### src/rtl/cond_flag_unit.sv
// Condition evaluation, NZCV flag register and write-strobe gating, with an optional MUL/DIV stall/commit sequencer.
// Optional feature macro: MCYCLE_EN (multicycle FSM, Start/Done handshake, Stall).
module cond_flag_unit (
    input  logic       CLK,
    input  logic       RESETn,
    input  logic [3:0] Cond,
    input  logic [3:0] ALUFlags,
    input  logic [1:0] FlagW,
    input  logic       PCS,
    input  logic       RegW,
    input  logic       MemW,
    input  logic       NoWrite,
    input  logic       Start,
    input  logic       Done,
    output logic       PCSrc,
    output logic       RegWrite,
    output logic       MemWrite,
    output logic       CondEx,
    output logic       C_in,
    output logic [3:0] Flags,
    output logic       Stall
);

    logic [3:0] flags_q;
    logic       cond_pass;
    logic [1:0] flag_we;
    logic       n_f, z_f, c_f, v_f;

    assign {n_f, z_f, c_f, v_f} = flags_q;
    assign Flags = flags_q;
    assign C_in  = flags_q[1];

    always_comb begin
        cond_pass = 1'b0;
        case (Cond)
            4'b0000: cond_pass = z_f;
            4'b0001: cond_pass = !z_f;
            4'b0010: cond_pass = c_f;
            4'b0011: cond_pass = !c_f;
            4'b0100: cond_pass = n_f;
            4'b0101: cond_pass = !n_f;
            4'b0110: cond_pass = v_f;
            4'b0111: cond_pass = !v_f;
            4'b1000: cond_pass = c_f && !z_f;
            4'b1001: cond_pass = !c_f || z_f;
            4'b1010: cond_pass = (n_f == v_f);
            4'b1011: cond_pass = (n_f != v_f);
            4'b1100: cond_pass = !z_f && (n_f == v_f);
            4'b1101: cond_pass = z_f || (n_f != v_f);
            4'b1110: cond_pass = 1'b1;
            default: cond_pass = 1'b0;
        endcase
    end

`ifdef MCYCLE_EN
    typedef enum logic [1:0] {IDLE, EXEC, COMMIT} state_t;

    state_t     state, next_state;
    logic [1:0] flagw_lat;
    logic       regw_lat;
    logic       issue;

    assign issue = (state == IDLE) && Start && cond_pass;

    always_ff @(posedge CLK or negedge RESETn) begin
        if (!RESETn) begin
            state     <= IDLE;
            flagw_lat <= 2'b00;
            regw_lat  <= 1'b0;
        end else begin
            state <= next_state;
            if (issue) begin
                flagw_lat <= FlagW;
                regw_lat  <= RegW && !NoWrite;
            end
        end
    end

    always_comb begin
        next_state = state;
        CondEx     = cond_pass;
        PCSrc      = 1'b0;
        RegWrite   = 1'b0;
        MemWrite   = 1'b0;
        Stall      = 1'b0;
        flag_we    = 2'b00;
        case (state)
            IDLE: begin
                PCSrc    = PCS && cond_pass;
                RegWrite = RegW && cond_pass && !NoWrite;
                MemWrite = MemW && cond_pass && !Start;
                // The multicycle unit owns the flags until its COMMIT cycle.
                if (Start && cond_pass)
                    next_state = EXEC;
                else
                    flag_we = FlagW & {2{cond_pass}};
            end
            EXEC: begin
                CondEx = 1'b1;
                Stall  = 1'b1;
                if (Done)
                    next_state = COMMIT;
            end
            COMMIT: begin
                CondEx     = 1'b1;
                RegWrite   = regw_lat;
                flag_we    = flagw_lat;
                next_state = IDLE;
            end
            default: next_state = IDLE;
        endcase
    end
`else
    logic unused_mcycle;
    assign unused_mcycle = ^{Start, Done};

    assign CondEx   = cond_pass;
    assign PCSrc    = PCS && cond_pass;
    assign RegWrite = RegW && cond_pass && !NoWrite;
    assign MemWrite = MemW && cond_pass;
    assign Stall    = 1'b0;
    assign flag_we  = FlagW & {2{cond_pass}};
`endif

    always_ff @(posedge CLK or negedge RESETn) begin
        if (!RESETn) begin
            flags_q <= 4'b0000;
        end else begin
            if (flag_we[1]) flags_q[3:2] <= ALUFlags[3:2];
            if (flag_we[0]) flags_q[1:0] <= ALUFlags[1:0];
        end
    end

endmodule

### config.mk
export PLATFORM = ihp-sg13g2
export DESIGN_NAME = cond_flag_unit
export DESIGN_NICKNAME = d
export VERILOG_FILES = /design/src/rtl/cond_flag_unit.sv
export SDC_FILE = /design/constraint.sdc
export NUM_CORES = 1
export LEC_CHECK = 0
export ABC_CLOCK_PERIOD_IN_PS = 2100
export BUFFER_PORTS_ARGS = -buffer_cell sg13g2_buf_1
export CAP_MARGIN = 20
export CORE_AREA = 20 20 83 86
export CTS_CLUSTER_DIAMETER = 40
export DETAILED_ROUTE_END_ITERATION = 16
export DIE_AREA = 0 0 103 106
export SYNTH_ARGS = -nofsm -noshare
export SYNTH_HDL_FRONTEND = slang
export SYNTH_SLANG_ARGS = --single-unit
### constraint.sdc
create_clock -name CLK -period 2.1 [get_ports CLK]
set_input_delay 0.315 -clock CLK [delete_from_list [all_inputs] [get_ports CLK]]
set_output_delay 0.315 -clock CLK [all_outputs]
set_load 0.01 [all_outputs]
## Word level (Yosys, flattened, before mapping)

Index checks and enable logic that the tools add are counted.

- Register bits: 4
- Input port bits: 18
- Output and inout port bits: 10
- Word-level logic and storage cells: 34

- Equality and inequality tests: 16
- Muxes and demuxes: 1
- Bitwise logic cells: 1
- Reductions and logical operators: 14

Operators by type and width:

| cell | number |
|---|---|
| $eq 4x4->1 const B | 7 |
| $eq 4x3->1 const B | 4 |
| $pmux 1 s15 | 1 |
| $eq 4x2->1 const B | 2 |
| $logic_and 1x1->1 | 6 |
| $logic_not 1->1 | 5 |
| $eq 4x1->1 const B | 1 |
| $logic_not 4->1 | 1 |
| $and 2x2->2 | 1 |
| $logic_or 1x1->1 | 2 |
| $eq 1x1->1 | 1 |
| $ne 1x1->1 | 1 |

## Longest topological paths before layout

Gate-level depths: netlist of run 1.

- Depth after elaboration: 5
- Gate-level depth with buffers: 7
- Depth with buffers taken out: 5

## Worst setup path after synthesis of run 1

Ideal clock, no wire load.

- Path type: input -> output
- Start: input Cond[1]
- End: output MemWrite
- Arrival time: 1.088 ns
- Data required time: 1.785 ns
- Setup slack: 0.697 ns
- Cell stages on the path: 6
- Path buffers: 1
- Path through: buf_2 > nand2b_1 > or3_2 > nand4_1 > o21ai_1 > a21oi_1

- Longest elaborated chain between the ends: 3

RTL lines:

| element | line | RTL |
|---|---|---|
| start, declared | 6 | `input logic [3:0] Cond,` |
| $eq 4x4->1, or another cell as far along | 35 | `case (Cond)` |
| $pmux 1 s15 (*) | 35 |  |
| $logic_and 1x1->1 (*) | 120 | `assign MemWrite = MemW && cond_pass;` |
| end, declared | 17 | `output logic MemWrite,` |

Mark *: on every way between the ends. The rest lies on a longest branch, timed or not.

## Worst setup path after layout of run 1

- Start: register flags_q[0] (netlist: Flags[0])
- End: output PCSrc

- Longest elaborated chain between the ends: 4

RTL lines:

| element | line | RTL |
|---|---|---|
| start, declared | 24 | `logic [3:0] flags_q;` |
| start signal, assigned | 130 | `if (flag_we[0]) flags_q[1:0] <= ALUFlags[1:0];` |
| $ne 1x1->1 / $eq 1x1->1 (equally long branches) | -- |  |
| $logic_or 1x1->1 / $logic_and 1x1->1 (equally long branches) | 49, 48 |  |
| $pmux 1 s15 (*) | 35 |  |
| $logic_and 1x1->1 (*) | 118 | `assign PCSrc = PCS && cond_pass;` |
| end, declared | 15 | `output logic PCSrc,` |

Marked as above.

==> results of run 1 <==
[layout by cell type, fill, tap and decap left out]
master	n
and3_1	5
a22oi_1	4
nor4_1	4
nand3_1	4
dfrbpq_1	4
mux2_1	1
nand2_1	3
or2_1	1
nor3_2	2
a221oi_1	1
or3_2	1
xor2_1	1
mux4_1	1
or3_1	1
or4_1	1
nor3_1	6
and4_1	1
nor2_1	6
buf_2	3
mux2_2	1
nand4_1	11
inv_1	9
xnor2_1	1
buf_1	28
nand3b_1	1
a21oi_1	3
nand2b_1	3
o21ai_1	6
tielo	1
[routing by layer]
metal	track usage	vias to the layer above	routed length, um
Metal1	-	385	-
Metal2	0.109	327	1380
Metal3	0.0563	33	1380
Metal4	0	0	160
Metal5	0	-	0
[report_power, final]
group | switching (W) | total, W | internal [W]
clock network | 0.0000180 | 0.0000459 | 0.0000278
logic | 0.000136 | 0.000245 | 0.000109
registers | 0.0000368 | 0.000177 | 0.000141
[worst max-delay path by stage]
stage / to / slack [ps] / cells after the start
2_1_floorplan: MemWrite / 700 / 6
3_3_place_gp: PCSrc / 500 / 8
3_5_place_dp: PCSrc / 470 / 8
4_1_cts: RegWrite / 430 / 6
5_1_grt: RegWrite / 290 / 6
6_report: PCSrc / 430 / 6
[synth_stat cells]
library cell,instances
nor3_2,2
buf_2,1
dfrbpq_1,4
a21oi_1,3
or3_1,1
mux2_1,1
nand3_1,4
mux2_2,1
tielo,1
nor2_1,6
nor3_1,6
or2_1,1
nand2b_1,3
nand3b_1,1
buf_8,1
a221oi_1,1
mux4_1,1
and4_1,1
and3_1,5
nand4_1,11
xnor2_1,1
o21ai_1,6
buf_1,4
or4_1,1
nor4_1,4
or3_2,1
xor2_1,1
inv_1,9
a22oi_1,4
nand2_1,3
[cell type report]
type | instances | area (um2) | share of cell area
inverters | 9 | 49.0 | 0.0392
multi-input cells | 69 | 766 | 0.613
repair buffers | 28 | 203 | 0.163
tie cells | 1 | 7.26 | 0.00581
clock buffers | 3 | 27.2 | 0.0218
flip-flops and latches | 4 | 196 | 0.157
[stage by stage]
stage / area, um2 / hold slack [ps] / instances / worst slack, ps / util
after floorplan: 1080 / 409 / 89 / 697 / -
after global placement: 1220 / 443 / 111 / 499 / 0.324
after detailed placement: 1220 / 452 / 111 / 465 / 0.324
after CTS: 1250 / 419 / 114 / 429 / 0.331
after global routing: 1250 / 432 / 114 / 286 / 0.331
final: 1250 / 421 / 114 / 429 / 0.331
[logic make-up (layout without fill, tap and decap cells)]
logic type	count (synthesis)	in the layout	synth area share
AOI/OAI and AO/OA	14	14	0.129
other	1	1	0.00672
buffers and inverters	15	40	0.103
xor gates and xnor gates	2	2	0.0269
DFF	4	4	0.182
muxes	3	3	0.0706
and+or+nand+nor	50	50	0.482
[worst max-delay path, cell delays in order (launching register included)]
cell and delay, ps:
dfrbpq_1 260, xor2_1 220, or4_1 150, nand4_1 150, o21ai_1 220, a21oi_1 110, buf_1 110
==> results.tsv, run 1 <==
metric	value	unit
Diodes inserted	0	
fmax	0.598	GHz
CTS root buffer	buf_2	
CTS clk-pin slew, worst paths	30	ps
CTS Buffer Depth	2	
Avg Cell Area, Syn	12.1	um2
largest cells by area after synthesis	dfrbpq_1 18%, nand4_1 11%, and3_1 5.9%, nor3_1 5.0%, o21ai_1 5.0%	
unrepaired setup endpoints after global routing	no	
Die H	106	um
fin nets	134	
htree depth	1	
Unique masters post-synth	30	
number of setup buffers added after CTS	0	
status	finished clean	
first-pass GRT wire length	4690	um
largest area contributor in the netlist	dfrbpq_1	
DRC	0	
Post-Route WL	2920	um
sequential share of the synthesized area	0.182	
wire per inst	25.6	um
Tcrit/Tclk final	0.796	
Post-CTS Hold Fix Bufs	0	
vias	745	
r2r endpoint	Flags[2]	
mapped cell area	1080	um2
filler instances	269	
CP endpoint kind	primary output	
largest net degree at the start of global routing	9	
DRT iter0 DRCs	94	
Worst Reg2Reg Path Length in Cells	4	
final setup fails	0	
share of the synthesized area in the top cell type	0.182	
crit-path max FO	6	
Num CTS Buffers	3	
die area	10900	um2
TAP cells	0	
critical path class	reg -> out	
total chip power	0.000468	W
initial antenna violation count	0	
Worst slew margin	0.806	
ratio of cells with drive above 1 in the final layout	0.0614	
port bufs	24	
vias in the first global route	718	
final setup TNS	0	ps
syn nets	107	
total of max-cap violations	0	
final hold vios	0	
post-layout min period	1670	ps
gr usage total	0.0392	
cell count after synthesis	89	
initial core utilization	0.286	
post-CTS sizing	0	
FF-to-FF setup slack	820	ps
Pwr per Cell Area	375	nW/um2
Ys Warns	1	
global route overflow	0	
Largest register FFs	4	
Worst-Skew Late Latency	140	ps
row count	16	
CP arrival	1360	ps
worst endpoint required time	1780	ps
GP Congestion	0.579	
Vias per Instance	6.54	
Pins Over Slew Limit	0	
antenna-violating nets left	0	
worst reg2reg startpoint	Flags[1]	
first-pass iteration count of the detailed router	4	
Critical Path Start	Flags[0]	
HPWL after DPL	2430	um
Die X	103	um
crit start category	flop	
worst slew pin tran	488	ps
worst hold path type	in -> async	
# clock sinks	4	
max-fanout violation count	0	
Area growth syn-to-layout	15.6	%
Worst Skew	1.41	ps
Core Area	3770	um2
I/O Pins	28	
Pleak	159	nW
Seq cells post-synth	4	
CTS tree	built	
Max VDD drop	1230	uV
Note: power is estimated with default switching activity, not from simulation.
==> inputs of run 2 (changes only) <==
ABC_CLOCK_PERIOD_IN_PS = 1600   (was 2100)
clock period = 1.6 ns   (was 2.1 ns; I/O delays follow)
==> run 2 against run 1 <==
Sequential power up 28%. Register-to-register slack got worse by 430 ps. Combinational power rose by 43%. Critical endpoint unchanged.
==> results.tsv, run 2 (synthesis results as in run 1) <==
metric	value	unit	change
status	finished clean		
commonest non-fill, non-tap cell in the layout	buf_1		
Worst slew margin	0.902		+0.0965
row count	16		unchanged
vias	770		+3.4%
worst hold path type	in -> async		
Diodes inserted	0		unchanged
wire per inst	25.1	um	-2.1%
final hold slack	341	ps	-79.1 ps
fin nets	138		+3.0%
Num CTS Buffers	3		unchanged
Design Area, Final	1280	um2	+2.6%
r2r endpoint	Flags[1]		
Die H	106	um	unchanged
initial core utilization	0.286		unchanged
Net Sw Frac	0.406		-0.00155
post-layout min period	1520	ps	
Max VDD drop	1800	uV	+46%
CTS clk-pin slew, worst paths	30	ps	about the same
CTS Buffer Depth	2		unchanged
Metal2 wire length	1400	um	+0.94%
final hold vios	0		unchanged
first-pass iteration count of the detailed router	4		unchanged
Metal3 WL	1450	um	+5.1%
HPWL after DPL	2490	um	+2.5%
Post-Route WL	2960	um	+1.3%
Sequential Power Share	0.357		-0.022
ratio of cells with drive above 1 in the final layout	0.0763		+0.0149
worst slew pin tran	246	ps	-242 ps
global route overflow	0		unchanged
Critical Path Start	Flags[3]		
antenna-violating nets left	0		unchanged
Worst Reg2Reg Path Length in Cells	6		+2
crit start category	flop		
port bufs	24		unchanged
DRT iter0 DRCs	127		+35%
Tcrit/Tclk final	0.952		
initial antenna violation count	0		unchanged
CTS tree	built		
TAP cells	0		unchanged
Core Util, Final	0.339		+0.00865
# clock sinks	4		unchanged
Largest register FFs	4		unchanged
Placed Area	1240	um2	+1.2%
DRC	0		unchanged
Critical Path Stages	7		+1
DP Cell Count	113		+1.8%
Vias per Instance	6.53		-0.15%
crit path to	PCSrc		
Pwr per Cell Area	497	nW/um2	+33%
most frequent cells in the layout	31 x buf_1, 11 x nand4_1, 9 x inv_1		
Worst-Skew Late Latency	130	ps	about the same
max incr delay on CP	220	ps	-40 ps
max-fanout violation count	0		unchanged
filler instances	258		-4.1%
worst reg2reg startpoint	Flags[3]		
final setup fails	0		unchanged
power share of the clock group	0.094		-0.004
CP top delay family	simple AND/OR/NAND/NOR gates		
DR WL Metal4	115	um	-28%
total of max-cap violations	0		unchanged
critical path's slowest cell	dfrbpq_2		
I/O Pins	28		unchanged
Area growth syn-to-layout	18.7	%	
Core Area	3770	um2	unchanged
Pleak	158	nW	-0.65%
fmax	0.657	GHz	
largest net degree at the start of global routing	9		unchanged
htree depth	1		unchanged
total chip power	0.000637	W	+36%
Finished Layout Cells	118		+3.5%
vias in the first global route	746		+3.9%
Psw	0.000259	W	+35%
Worst Skew	0.105	ps	-1.30 ps
Die X	103	um	unchanged
gr usage total	0.0397		+0.000482
CP endpoint kind	primary output		
GP Congestion	0.590		+1.8%
worst endpoint required time	1360	ps	-420 ps
first-pass GRT wire length	4720	um	+0.47%
FF-to-FF setup slack	390	ps	-430 ps
die area	10900	um2	unchanged
WP buf/inv	2		+1
critical path class	reg -> out		
Post-CTS Hold Fix Bufs	0		unchanged
Pins Over Slew Limit	0		unchanged
crit-path cells	xor2_1, or4_1, nand4_1, o21ai_1, buf_2, a21oi_1, buf_1		
internal power	0.000378	W	+36%
CP arrival	1280	ps	-80 ps
crit-path max FO	6		unchanged
Combinational Power Share	0.549		+0.026
CTS root buffer	buf_2		
[run 2: cell types whose count changed in the layout (fill, tap and decap cells not counted)]
cell and change:
buf_2 +1, dfrbpq_1 -1, buf_1 +3, dfrbpq_2 +1
[run 2: repair_timing]
| item | CTS | global route |
|---|---|---|
| endpoints found under the hold margin | 0 | 0 |
| resized for setup | 0 | 1 |
| setup endpoints to repair | 2 | 4 |
| pin swaps | 2 | 2 |
| setup buffers | 1 | 1 |
[run 2: worst register-to-register path, stage delays in order (launching register included)]
cell	delay, ps
dfrbpq_2	220
xor2_1	220
or4_1	140
nand4_1	150
buf_1	130
o21ai_1	110
nand4_1	100
[run 2: cell type report]
type | count | area, um2 | area share
clock buffers | 3 | 27.2 | 0.0212
inverters | 9 | 49.0 | 0.0382
multi-input cells | 69 | 766 | 0.598
flip-flops and latches | 4 | 198 | 0.154
tie cells | 1 | 7.26 | 0.00567
repair buffers | 32 | 234 | 0.183
[run 2: worst min-delay path by stage]
stage                     startpoint  endpoint  cells past startpoint
final                         RESETn  Flags[3]                      1
after global routing          RESETn  Flags[1]                      1
after CTS                     RESETn  Flags[1]                      1
after detailed placement    Flags[3]  Flags[3]                      2
after global placement      Flags[2]  Flags[2]                      2
after floorplan               RESETn  Flags[0]                      0
[run 2: through the flow]
step / worst slack, ps / TNS, ps
after floorplan: 287 / 0
final: 77.5 / 0
after global routing: -2.02 / -4.00
after global placement: 201 / 0
after CTS: 37.8 / 0
after detailed placement: 136 / 0
[run 2: routing by layer]
metal   up-vias  part of all wire  GRT usage
Metal1      392                 -          -
Metal2      351              0.47      0.103
Metal3       27              0.49     0.0599
Metal4        0             0.039    0.00230
Metal5        -                 0          0
[run 2: power groups by stage]
stage                     clock network, W  registers [W]  logic, W
after CTS                        0.0000612       0.000227  0.000339
final                            0.0000602       0.000227  0.000350
after global placement                   0       0.000225  0.000323
after detailed placement                 0       0.000228  0.000333
after floorplan                          0       0.000224  0.000223
after global routing             0.0000636       0.000234  0.000388
==> inputs of run 3 (changes only) <==
ABC_CLOCK_PERIOD_IN_PS = 1270   (was 1600)
CAP_MARGIN = unset   (was 20)
SETUP_SLACK_MARGIN = 0.02   (was unset)
clock period = 1.27 ns   (was 1.6 ns; I/O delays follow)
==> run 3 against run 2 <==
The run now ends with negative setup slack unresolved. Highest routed layer unchanged. Worst hold slack worse by 49 ps. Design area grew 11%. Final cell count increased by 10%. Wire length grew 5.3%. Critical path depth stayed put. Largest power group unchanged. Critical path type unchanged.
==> results.tsv, run 3 (synthesis results as in run 1) <==
metric	value	unit	change
crit-path max FO	4		-2
Num CTS Buffers	3		unchanged
antenna-violating nets left	0		unchanged
largest net degree at the start of global routing	9		unchanged
most frequent cells in the layout	32 x buf_1, 14 x buf_2, 11 x nand4_1		
I/O Pins	28		unchanged
CTS Buffer Depth	2		unchanged
first-pass iteration count of the detailed router	4		unchanged
crit start category	flop		
fin nets	150		+8.7%
Post-CTS Hold Fix Bufs	0		unchanged
post-layout min period	1410	ps	
vias	800		+3.9%
status	complete, but fails checks		
violated checks	negative setup slack		
Metal4 usage	0		-0.00230
initial antenna violation count	0		unchanged
worst endpoint required time	1080	ps	-280 ps
Core Area	3770	um2	unchanged
port bufs	24		unchanged
total chip power	0.000888	W	+39%
worst hold path type	in -> async		
commonest non-fill, non-tap cell in the layout	buf_1		
CTS root buffer	buf_2		
Max VDD drop	1650	uV	-8.2%
Diodes inserted	0		unchanged
global route overflow	0		unchanged
Post-Route WL	3120	um	+5.3%
GR Util Metal2	0.117		+0.0138
grt Metal3 use	0.0569		-0.00296
Pins Over Slew Limit	0		unchanged
row count	16		unchanged
# clock sinks	4		unchanged
critical path class	reg -> out		
DRT iter0 DRCs	41		-68%
FF-to-FF setup slack	60	ps	-330 ps
final hold slack	293	ps	-48.7 ps
htree depth	1		unchanged
Placement Setup Slack	-38.5	ps	-174 ps
CP endpoint kind	primary output		
die area	10900	um2	unchanged
Area growth syn-to-layout	31.9	%	
DRC	0		unchanged
Placed Area	1330	um2	+7.3%
busiest metal layer after global routing	Metal2		
first-pass GRT wire length	4980	um	+5.5%
worst reg2reg startpoint	Flags[3]		
Die X	103	um	unchanged
TAP cells	0		unchanged
Crit path top cell by count	buf_2		
ratio of cells with drive above 1 in the final layout	0.192		+0.116
Tcrit/Tclk final	1.11		
GP Congestion	0.525		-11%
Worst-Skew Late Latency	140	ps	about the same
vias in the first global route	790		+5.9%
Worst Skew	2.90	ps	+2.79 ps
final setup fails	4		+4
crit-path cells	xor2_1, or3_2, nand4_1, o21ai_1, buf_2, a21oi_2, buf_2		
Pwr per Cell Area	624	nW/um2	+25%
unrepaired setup endpoints after global routing	yes		
Design Area, Final	1420	um2	+11%
wire per inst	24.0	um	-4.4%
Largest register FFs	4		unchanged
Pleak	152	nW	-4.0%
critical path's slowest cell	dfrbpq_2		
fmax	0.708	GHz	
r2r endpoint	Flags[3]		
Worst Reg2Reg Path Length in Cells	7		+1
HPWL after DPL	2500	um	+0.29%
initial core utilization	0.286		unchanged
CTS tree	built		
Worst slew margin	0.897		-0.00456
CTS clk-pin slew, worst paths	30	ps	about the same
final hold vios	0		unchanged
worst slew pin tran	257	ps	+11.4 ps
final setup margin	-142	ps	-219 ps
Core Util, Final	0.377		+0.0380
max incr delay on CP	190	ps	-30 ps
Vias per Instance	6.15		-5.7%
total of max-cap violations	0		unchanged
Die H	106	um	unchanged
CP arrival	1220	ps	-60 ps
max-fanout violation count	0		unchanged
gr usage total	0.0412		+0.00154
[run 3: timing repair]
item,in CTS,in global routing
resized for setup,8,2
setup buffers,5,3
pin swaps,6,7
setup endpoints to repair,4,8
cloned,0,0
[run 3: power breakdown]
group,switching (W),internal (W),total [W]
logic,0.000284,0.000246,0.000531
registers,0.0000403,0.000237,0.000277
clock network,0.0000342,0.0000461,0.0000804
[run 3: layout make-up]
cell class	instances	area, um2
Tie cell	1	7.26
Inverter	9	49.0
Timing Repair Buffer	44	356
Multi-Input combinational cell	69	786
Sequential cell	4	200
Clock buffer	3	27.2
Fill cell	254	2350
[run 3: worst max-delay path by stage]
stage	slack [ps]	startpoint	end
floorplan	20	Flags[3]	MemWrite
detailed placement	-40	Flags[3]	RegWrite
CTS	-150	Flags[0]	PCSrc
global route	-250	Flags[3]	PCSrc
global placement	-10	Flags[3]	RegWrite
finish	-140	Flags[3]	PCSrc
[run 3: per-stage QoR]
| stage | std cells | TNS (ps) |
|---|---|---|
| final | 130 | -539 |
| after global routing | 130 | -1110 |
| after CTS | 131 | -896 |
| after detailed placement | 123 | -120 |
| after global placement | 123 | -25.3 |
| after floorplan | 89 | 0 |
[run 3: per-layer routing]
| layer | up-vias | wire [um] |
|---|---|---|
| Metal3 | 26 | 1340 |
| Metal5 | - | 0 |
| Metal2 | 356 | 1630 |
| Metal1 | 418 | - |
| Metal4 | 0 | 151 |
[run 3: worst max-delay path: cells and delay by family (launching register included)]
| kind | cells | cell delay (ps) |
|---|---|---|
| flops | 1 | 190 |
| buf+inv | 2 | 230 |
| simple gates | 2 | 300 |
| xor+xnor | 1 | 190 |
| compound gates | 2 | 180 |
